[src/rtl/ap_ctrl_txn_monitor.sv]
// Multi-channel ap_ctrl_hs transaction monitor: per-channel timestamp FIFO, latency and
// stall statistics, sticky protocol errors, and a registered select/read port.
module ap_ctrl_txn_monitor #(
    parameter int N_CH      = 4,
    parameter int CNT_W     = 32,
    parameter int TXN_DEPTH = 4,
    parameter int CH_W      = (N_CH > 1) ? $clog2(N_CH) : 1
) (
    input  logic              clock,
    input  logic              reset,
    input  logic              finish,
    input  logic [N_CH-1:0]   ap_start,
    input  logic [N_CH-1:0]   ap_ready,
    input  logic [N_CH-1:0]   ap_done,
    input  logic [N_CH-1:0]   ap_continue,
    input  logic [N_CH-1:0]   clr,
    input  logic              rd_en,
    input  logic [CH_W-1:0]   rd_ch,
    input  logic [2:0]        rd_sel,
    output logic              rd_valid,
    output logic [CNT_W-1:0]  rd_data,
    output logic [N_CH-1:0]   busy,
    output logic [N_CH-1:0]   err,
    output logic              frozen
);

    localparam int PTR_W = $clog2(TXN_DEPTH);
    localparam int OCC_W = PTR_W + 1;
    localparam int RD_N  = 2 ** CH_W;
    localparam logic [OCC_W-1:0] OCC_FULL = OCC_W'(TXN_DEPTH);
    localparam logic [OCC_W-1:0] OCC_ONE  = OCC_W'(1);
    localparam logic [PTR_W-1:0] PTR_ONE  = PTR_W'(1);

    typedef enum logic [1:0] {
        ST_IDLE   = 2'd0,
        ST_ACTIVE = 2'd1,
        ST_FULL   = 2'd2,
        ST_ERR    = 2'd3
    } ch_state_e;

    function automatic logic [CNT_W-1:0] sat_inc(input logic [CNT_W-1:0] v);
        return (v == {CNT_W{1'b1}}) ? v : v + CNT_W'(1);
    endfunction

    logic [CNT_W-1:0] ts_q;
    logic             frozen_q;
    logic             rd_valid_q;
    logic [CNT_W-1:0] rd_data_q;
    logic [CNT_W-1:0] rd_val [RD_N];

    // Timestamp keeps counting through the finish cycle, then stops for good.
    always_ff @(posedge clock) begin
        if (!reset) begin
            ts_q     <= '0;
            frozen_q <= 1'b0;
        end else begin
            if (!frozen_q) ts_q <= ts_q + CNT_W'(1);
            if (finish) frozen_q <= 1'b1;
        end
    end

    for (genvar g = 0; g < N_CH; g++) begin : g_ch
        logic [CNT_W-1:0] fifo_q [TXN_DEPTH];
        logic [PTR_W-1:0] wr_ptr_q, wr_ptr_d, rd_ptr_q, rd_ptr_d;
        logic [OCC_W-1:0] occ_q, occ_d;
        logic [CNT_W-1:0] txn_q, txn_d, last_q, last_d, min_q, min_d;
        logic [CNT_W-1:0] max_q, max_d, stall_q, stall_d;
        logic             ovf_q, ovf_d, unf_q, unf_d;
        ch_state_e        state_q;
        logic             start_ev, done_ev, push, pop, upd;
        logic [CNT_W-1:0] lat;
        logic [CNT_W-1:0] ch_val;

        always_comb begin
            start_ev = ap_start[g] & ap_ready[g];
            done_ev  = ap_done[g] & ap_continue[g];
            push     = 1'b0;
            pop      = 1'b0;
            upd      = 1'b0;
            lat      = '0;
            wr_ptr_d = wr_ptr_q;
            rd_ptr_d = rd_ptr_q;
            occ_d    = occ_q;
            txn_d    = txn_q;
            last_d   = last_q;
            min_d    = min_q;
            max_d    = max_q;
            stall_d  = stall_q;
            ovf_d    = ovf_q;
            unf_d    = unf_q;

            // Same-cycle start+done: bypass when empty, otherwise swap head for new entry.
            if (start_ev && done_ev) begin
                upd = 1'b1;
                if (occ_q != '0) begin
                    push = 1'b1;
                    pop  = 1'b1;
                    lat  = ts_q - fifo_q[rd_ptr_q];
                end
            end else if (start_ev) begin
                if (occ_q == OCC_FULL) begin
                    ovf_d = 1'b1;
                end else begin
                    push  = 1'b1;
                    occ_d = occ_q + OCC_ONE;
                end
            end else if (done_ev) begin
                if (occ_q == '0) begin
                    unf_d = 1'b1;
                end else begin
                    pop   = 1'b1;
                    upd   = 1'b1;
                    lat   = ts_q - fifo_q[rd_ptr_q];
                    occ_d = occ_q - OCC_ONE;
                end
            end

            if (push) wr_ptr_d = wr_ptr_q + PTR_ONE;
            if (pop)  rd_ptr_d = rd_ptr_q + PTR_ONE;
            if (upd) begin
                txn_d  = sat_inc(txn_q);
                last_d = lat;
                if (lat < min_q) min_d = lat;
                if (lat > max_q) max_d = lat;
            end
            if (ap_done[g] && !ap_continue[g]) stall_d = sat_inc(stall_q);
        end

        always_ff @(posedge clock) begin
            if (!reset || (clr[g] && !frozen_q)) begin
                wr_ptr_q <= '0;
                rd_ptr_q <= '0;
                occ_q    <= '0;
                txn_q    <= '0;
                last_q   <= '0;
                min_q    <= '1;
                max_q    <= '0;
                stall_q  <= '0;
                ovf_q    <= 1'b0;
                unf_q    <= 1'b0;
                state_q  <= ST_IDLE;
            end else if (!frozen_q) begin
                if (push) fifo_q[wr_ptr_q] <= ts_q;
                wr_ptr_q <= wr_ptr_d;
                rd_ptr_q <= rd_ptr_d;
                occ_q    <= occ_d;
                txn_q    <= txn_d;
                last_q   <= last_d;
                min_q    <= min_d;
                max_q    <= max_d;
                stall_q  <= stall_d;
                ovf_q    <= ovf_d;
                unf_q    <= unf_d;
                if (ovf_d || unf_d)        state_q <= ST_ERR;
                else if (occ_d == '0)      state_q <= ST_IDLE;
                else if (occ_d == OCC_FULL) state_q <= ST_FULL;
                else                       state_q <= ST_ACTIVE;
            end
        end

        always_comb begin
            ch_val = '0;
            case (rd_sel)
                3'd0: ch_val = txn_q;
                3'd1: ch_val = last_q;
                3'd2: ch_val = min_q;
                3'd3: ch_val = max_q;
                3'd4: ch_val = stall_q;
                3'd5: ch_val = CNT_W'(occ_q);
                3'd6: ch_val = {{(CNT_W-2){1'b0}}, unf_q, ovf_q};
                default: ch_val = ts_q;
            endcase
        end

        assign rd_val[g] = ch_val;
        assign busy[g]   = (state_q == ST_ACTIVE) || (state_q == ST_FULL);
        assign err[g]    = ovf_q | unf_q;
    end

    // Select codes beyond the last channel read back as zero.
    for (genvar u = N_CH; u < RD_N; u++) begin : g_pad
        assign rd_val[u] = '0;
    end

    always_ff @(posedge clock) begin
        if (!reset) begin
            rd_valid_q <= 1'b0;
            rd_data_q  <= '0;
        end else begin
            rd_valid_q <= rd_en;
            if (rd_en) rd_data_q <= rd_val[rd_ch];
        end
    end

    assign rd_valid = rd_valid_q;
    assign rd_data  = rd_data_q;
    assign frozen   = frozen_q;

endmodule

[config.mk]
export PLATFORM = asap7
export DESIGN_NAME = ap_ctrl_txn_monitor
export DESIGN_NICKNAME = d
export VERILOG_FILES = /design/src/rtl/ap_ctrl_txn_monitor.sv
export SDC_FILE = /design/constraint.sdc
export NUM_CORES = 2
export LEC_CHECK = 0
export BUFFER_PORTS_ARGS = -buffer_cell BUFx2_ASAP7_75t_R
export CAP_MARGIN = 20
export CORE_MARGIN = 2
export CORE_UTILIZATION = 44
export CORNER = BC
export DETAILED_ROUTE_END_ITERATION = 10
export PLACE_DENSITY = 0.6
export RECOVER_POWER = 25
export SLEW_MARGIN = 20
export SYNTH_ARGS = -nofsm -noshare
export SYNTH_HDL_FRONTEND = slang
export SYNTH_SLANG_ARGS = --single-unit
[constraint.sdc]
# times in ps, capacitances in fF
create_clock -name clock -period 910 [get_ports clock]
set_clock_uncertainty 10 [all_clocks]
set_input_delay 91 -clock clock [delete_from_list [all_inputs] [get_ports clock]]
set_output_delay 91 -clock clock [all_outputs]
set_load 10 [all_outputs]
Yosys cells after proc, flatten, opt, wreduce, memory -nomap -nowiden
Memories as Yosys holds them, arrays and structs flattened. A register that Yosys moved wholly into a read port is not among the register bits.
Cells that the tools add are included.
{"block": "classes", "magnitude_cmp": 9, "n_bitwise": 22, "n_addsub": 29, "mux": 147, "reduce_logical": 71, "eq_ne": 30}
{"cell": "$pmux W32 S7", "n": 4}
{"cell": "$mux W32", "n": 22}
{"cell": "$add A32 B1 Y32 const B", "n": 9}
{"cell": "$eq A32 B32 Y1 const B", "n": 8}
{"cell": "$gt A32 B32 Y1", "n": 4}
{"cell": "$lt A32 B32 Y1", "n": 4}
{"cell": "$sub A32 B32 Y32", "n": 4}
{"cell": "$mux W1", "n": 80}
{"cell": "$bmux W32 S2", "n": 1}
{"cell": "$mux W3", "n": 20}
{"cell": "$reduce_and A3 Y1", "n": 16}
{"cell": "$mux W2", "n": 20}
{"cell": "$eq A3 B3 Y1 const B", "n": 11}
{"cell": "$logic_not A3 Y1", "n": 9}
{"cell": "$reduce_and A2 Y1", "n": 12}
{"cell": "$add A2 B1 Y2 const B", "n": 8}
{"cell": "$add A3 B1 Y3 const B", "n": 4}
{"cell": "$logic_and A1 B1 Y1", "n": 12}
{"cell": "$logic_or A1 B1 Y1", "n": 12}
{"cell": "$reduce_bool A3 Y1", "n": 4}
{"cell": "$sub A3 B1 Y3 const B", "n": 4}
{"cell": "$not A1 Y1", "n": 9}
{"cell": "$and A1 B1 Y1", "n": 8}
{"cell": "$eq A2 B1 Y1 const B", "n": 4}
{"cell": "other kinds (7)", "n": 19}
{"block": "totals", "ramBits": 512, "n_memories": 4, "ff_bits": 750, "input_bits": 29}
{"memory": "g_ch[0].fifo_q", "words": 4, "word_bits": 32, "rd": 1, "rd_clocked_by_memory_dff": 1, "wr": 1, "line": "63", "rtl": "logic [CNT_W-1:0] fifo_q [TXN_DEPTH];"}
{"memory": "g_ch[1].fifo_q", "words": 4, "word_bits": 32, "rd": 1, "rd_clocked_by_memory_dff": 1, "wr": 1, "line": "63"}
{"memory": "g_ch[2].fifo_q", "words": 4, "word_bits": 32, "rd": 1, "rd_clocked_by_memory_dff": 1, "wr": 1, "line": "63"}
{"memory": "g_ch[3].fifo_q", "words": 4, "word_bits": 32, "rd": 1, "rd_clocked_by_memory_dff": 1, "wr": 1, "line": "63"}

Logic depth before layout (Yosys ltp)
{"block": "depth", "word_depth": 9, "mapped_depth": 23, "ltp_nobuf": 16}

Worst setup path after synthesis
OpenSTA, ideal clock, no wires.
{"block": "synth_path", "kind": "register to register", "from": "register with a tool-made name", "to": "register g_ch[3].max_q[28]", "n_path_buf": 4, "setup_slack_ps": 355.6, "required_time_ps": 884.9, "setup_time_ps": 15.1, "path_stages_with_launch": 21, "arrival_ps": 529.3, "path_cell_list": "DFFHQNx1 > INVx1 > BUFx2 > BUFx2 > OA211x2 > OA21x2 > OR4x2 > OR4x1 > AO21x1 > AND2x4 > OA211x2 > AO21x1 > BUFx2 > XOR2x2 > AND4x1 > AND4x1 > AOI211x1 > AOI211x1 > BUFx3 > AND2x2 > OA21x2"}
{"element": "end signal, assigned", "line": "150", "rtl": "max_q <= max_d;"}
{"element": "end, declared", "line": "67", "rtl": "logic [CNT_W-1:0] max_q, max_d, stall_q, stall_d;"}

==> flow_metrics.py <==
metrics = {
    "global_route": {
        "grt_overflow_total": 0,
        "grt.total_usage_pct": 12.47,
        "grt_max_degree": 134,
        "grt_pass1_vias": 75050,
        "grt_pass1_wl_um": 48670,
    },
    "synth": {
        "synthesis.instances": 9506,
        "async_flop_share_pct": 0,
        "yosysUniqueCellTypes": 49,
        "synth_common_cells": "1270 x DFFHQNx1, 1125 x NAND2x1, 930 x OA21x2",
        "synthFlopType": "DFFHQNx1",
        "synth.area.top_cells": "DFFHQNx1 31%, NAND2x1 8.2%, OA21x2 7.9%, OA211x2 6.1%, BUFx2 4.0%",
        "synth_area_um2": 1200,
        "avgSynthCellArea_um2": 0.1262,
        "yosysTopAreaCell": "DFFHQNx1",
        "seq_area_frac_synth_pct": 30.87,
        "synth_nets": 9535,
        "netlist.area_leader.share_pct": 30.87,
        "ys_warn_count": 1,
        "ys_ff_latch": 1270,
        "yosys.cell_count.top_type": "DFFHQNx1",
    },
    "power": {
        "power_leakage_uw": 0.8575,
        "powerDensity_nw_per_um2": 4810,
        "ir_worst_vdd_mv": 2.757,
    },
    "worst_hold_path": {
        "hp-class": "in2reg",
    },
    "layout": {
        "layout.cells.non_filler": 9686,
        "diodes": 0,
        "area_growth_pct": 1.504,
        "final_net_count": 9086,
        "drive_gt1_share_pct": 37.99,
        "fin_area_um2": 1218,
        "utilization_pct": 45.07,
        "fillers": 13200,
    },
    "placement": {
        "place_congestion": 0.6259,
        "dp_hpwl_um": 25250,
        "dpl_cell_area_um2": 1180,
        "port_buffers": 70,
        "placed_cells": 9559,
        "pre_cts_ws_ps": 170.9,
    },
    "clock_tree": {
        "cts_buffers": 70,
        "cts_tree": "done",
        "h-tree-depth": 3,
        "clock-root-buffer": "BUFx16f",
        "clk_latency_ps": 84,
        "clock-sinks": 1270,
        "cts.path.max_buffers": 3,
        "path_clk_slew_ps": 19,
        "cts_setup_buffers": 0,
    },
    "timing": {
        "rsz0062_at_grt": "no",
        "max_freq_mhz": 1298,
        "timing.final.crit_share_pct": 84.69,
        "tightest_slew_ps": 399.7,
        "hold_viol": 0,
        "final_max_slew_viol_count": 121,
        "final.setup.tns_ps": 0,
        "setup_viol": 0,
        "setup_ws_ps": 139.3,
        "period_minus_slack_ps": 770.7,
        "relSlewSlack_pct": -24.90,
    },
    "route": {
        "firstDrtPassIters": 6,
        "routedWlPerCell_um": 3.577,
        "num_vias": 91170,
        "antenna_left": 0,
        "drcViolationCount": 0,
        "wl_m2_um": 14580,
        "wl_m3_um": 15290,
        "viasPerCell": 9.412,
        "wl_um": 34640,
        "routed-wl-m4_um": 4068,
        "first_iter_violations": 2520,
    },
    "floorplanning": {
        "io_pins": 71,
        "die_w_um": 56.21,
        "core_area_um2": 2701,
        "start_util_pct": 44.41,
        "die_area_um2": 3160,
        "fp-row-count": 192,
        "die_h_um": 56.21,
    },
    "setup_path": {
        "rrSetupSlack_ps": 139,
        "cp-start-kind": "register",
        "critical_path_required_ps": 969,
        "path_cells": "BUFx6f, OA211x2, OA21x2, OR4x1, OR4x1, AOI211x1, OR4x1, AND3x1, XOR2x2, OA211x2, AND4x1, OA211x2, OR4x1, OA211x2, NOR2x1, OA21x2",
        "critical_path_arrival_ps": 830,
        "max_stage_delay_ps": 101,
        "cp-end-kind": "register",
        "critical_path_class": "reg2reg",
        "critical_path.slowest_cell": "DFFHQNx3",
        "cp_max_fo": 67,
    },
    "status": {
        "violations": "capacitance limit, slew limit",
        "outcome": "finished, violations left",
    },
    "run": {
        "max_cap_violations": 2,
    },
}
## final timing paths
path | from | endpoint | depth (start not counted)
hold / removal | clr[2] | g_ch[2].wr_ptr_q[1]$_SDFFE_PP0P_ | 3
hold reg to reg | g_ch[2].fifo_q[2][29]$_DFFE_PP_ | g_ch[2].fifo_q[2][29]$_DFFE_PP_ | 1
setup / recovery | register | g_ch[0].min_q[19]$_SDFFE_PP1P_ | 16
setup reg to reg | register | g_ch[0].min_q[19]$_SDFFE_PP1P_ | 16
## worst max-delay path, delay by kind of cell, from the launching register on
kind	cells	cell delay [ps]
compound gates	7	231
xor+xnor	1	30
buf+inv	1	43
flops	1	101
simple gates	7	279
## layout make-up
class / count / area (um2) / share of cell area [%]
clock inverter: 19 / 3.397 / 0.2790
clock buffer: 104 / 34.31 / 2.818
timing repair buffer: 184 / 15.82 / 1.299
sequential: 1270 / 370.4 / 30.42
inverter: 445 / 19.49 / 1.601
tap: 578 / 16.85 / 1.384
multi-input combinational: 7086 / 757.3 / 62.20
## flip-flops by register name (all words and copies together), names as in the netlist, named ones only
name,cells
frozen,1
g_ch.fifo_q,512
g_ch.last_q,128
g_ch.max_q,128
g_ch.min_q,128
g_ch.occ_q,12
g_ch.ovf_q,4
g_ch.rd_ptr_q,8
g_ch.stall_q,128
g_ch.state_q,8
g_ch.txn_q,128
g_ch.unf_q,4
g_ch.wr_ptr_q,8
rd_data,32
rd_valid,1
ts_q,32
## where the power goes
part	switching, uW	internal (uW)
Combinational	802	663
Clock	825	1130
Sequential	118	2320
Total	1750	4110
## cell families after synthesis
kind of cell	Yosys count	synth area share, %
compound gates	3006	29.70
xor+xnor	295	3.947
flops	1270	30.87
simple gates	3680	28.31
fa+ha+maj	105	1.149
buf+inv	1150	6.026
## per-layer routing
layer  vias to the layer above  track usage [%]  part of all wire (%)
M1                       33090                -                     -
M2                       51710            32.49                    42
M3                        5993            22.88                    44
M4                         347            3.729                    12
M5                          18            1.803                   1.9
M6                           8         0.005811                 0.017
M7                           -          0.08533                  0.10
## repair_timing
action | 4_1_cts | 5_1_grt
gates resized for setup | 0 | 0
hold buffers | 1 | 0
endpoints found under the hold margin | 1 | 0
## cell usage in the layout, fill, tap and decap left out, types with 244 or more instances in the layout
| cell type | count |
|---|---|
| DFFHQNx1 | 1266 |
| NAND2x1 | 1124 |
| OA21x2 | 930 |
| OA211x2 | 630 |
| AND3x1 | 507 |
| AND2x2 | 496 |
| INVx1 | 443 |
| OR3x1 | 420 |
| OR2x2 | 332 |
| AO21x1 | 299 |
| AOI21x1 | 287 |
| OAI21x1 | 262 |
| OR4x1 | 244 |
## stage by stage
stage                     power [uW]  hold WS [ps]
after global routing            5975         16.75
after detailed placement        3949         25.89
after floorplan                 3765         24.63
after global placement          3940         25.50
final                           5857         23.76
after CTS                       5847         4.632
No activity file was read; power rests on OpenSTA's default activity.
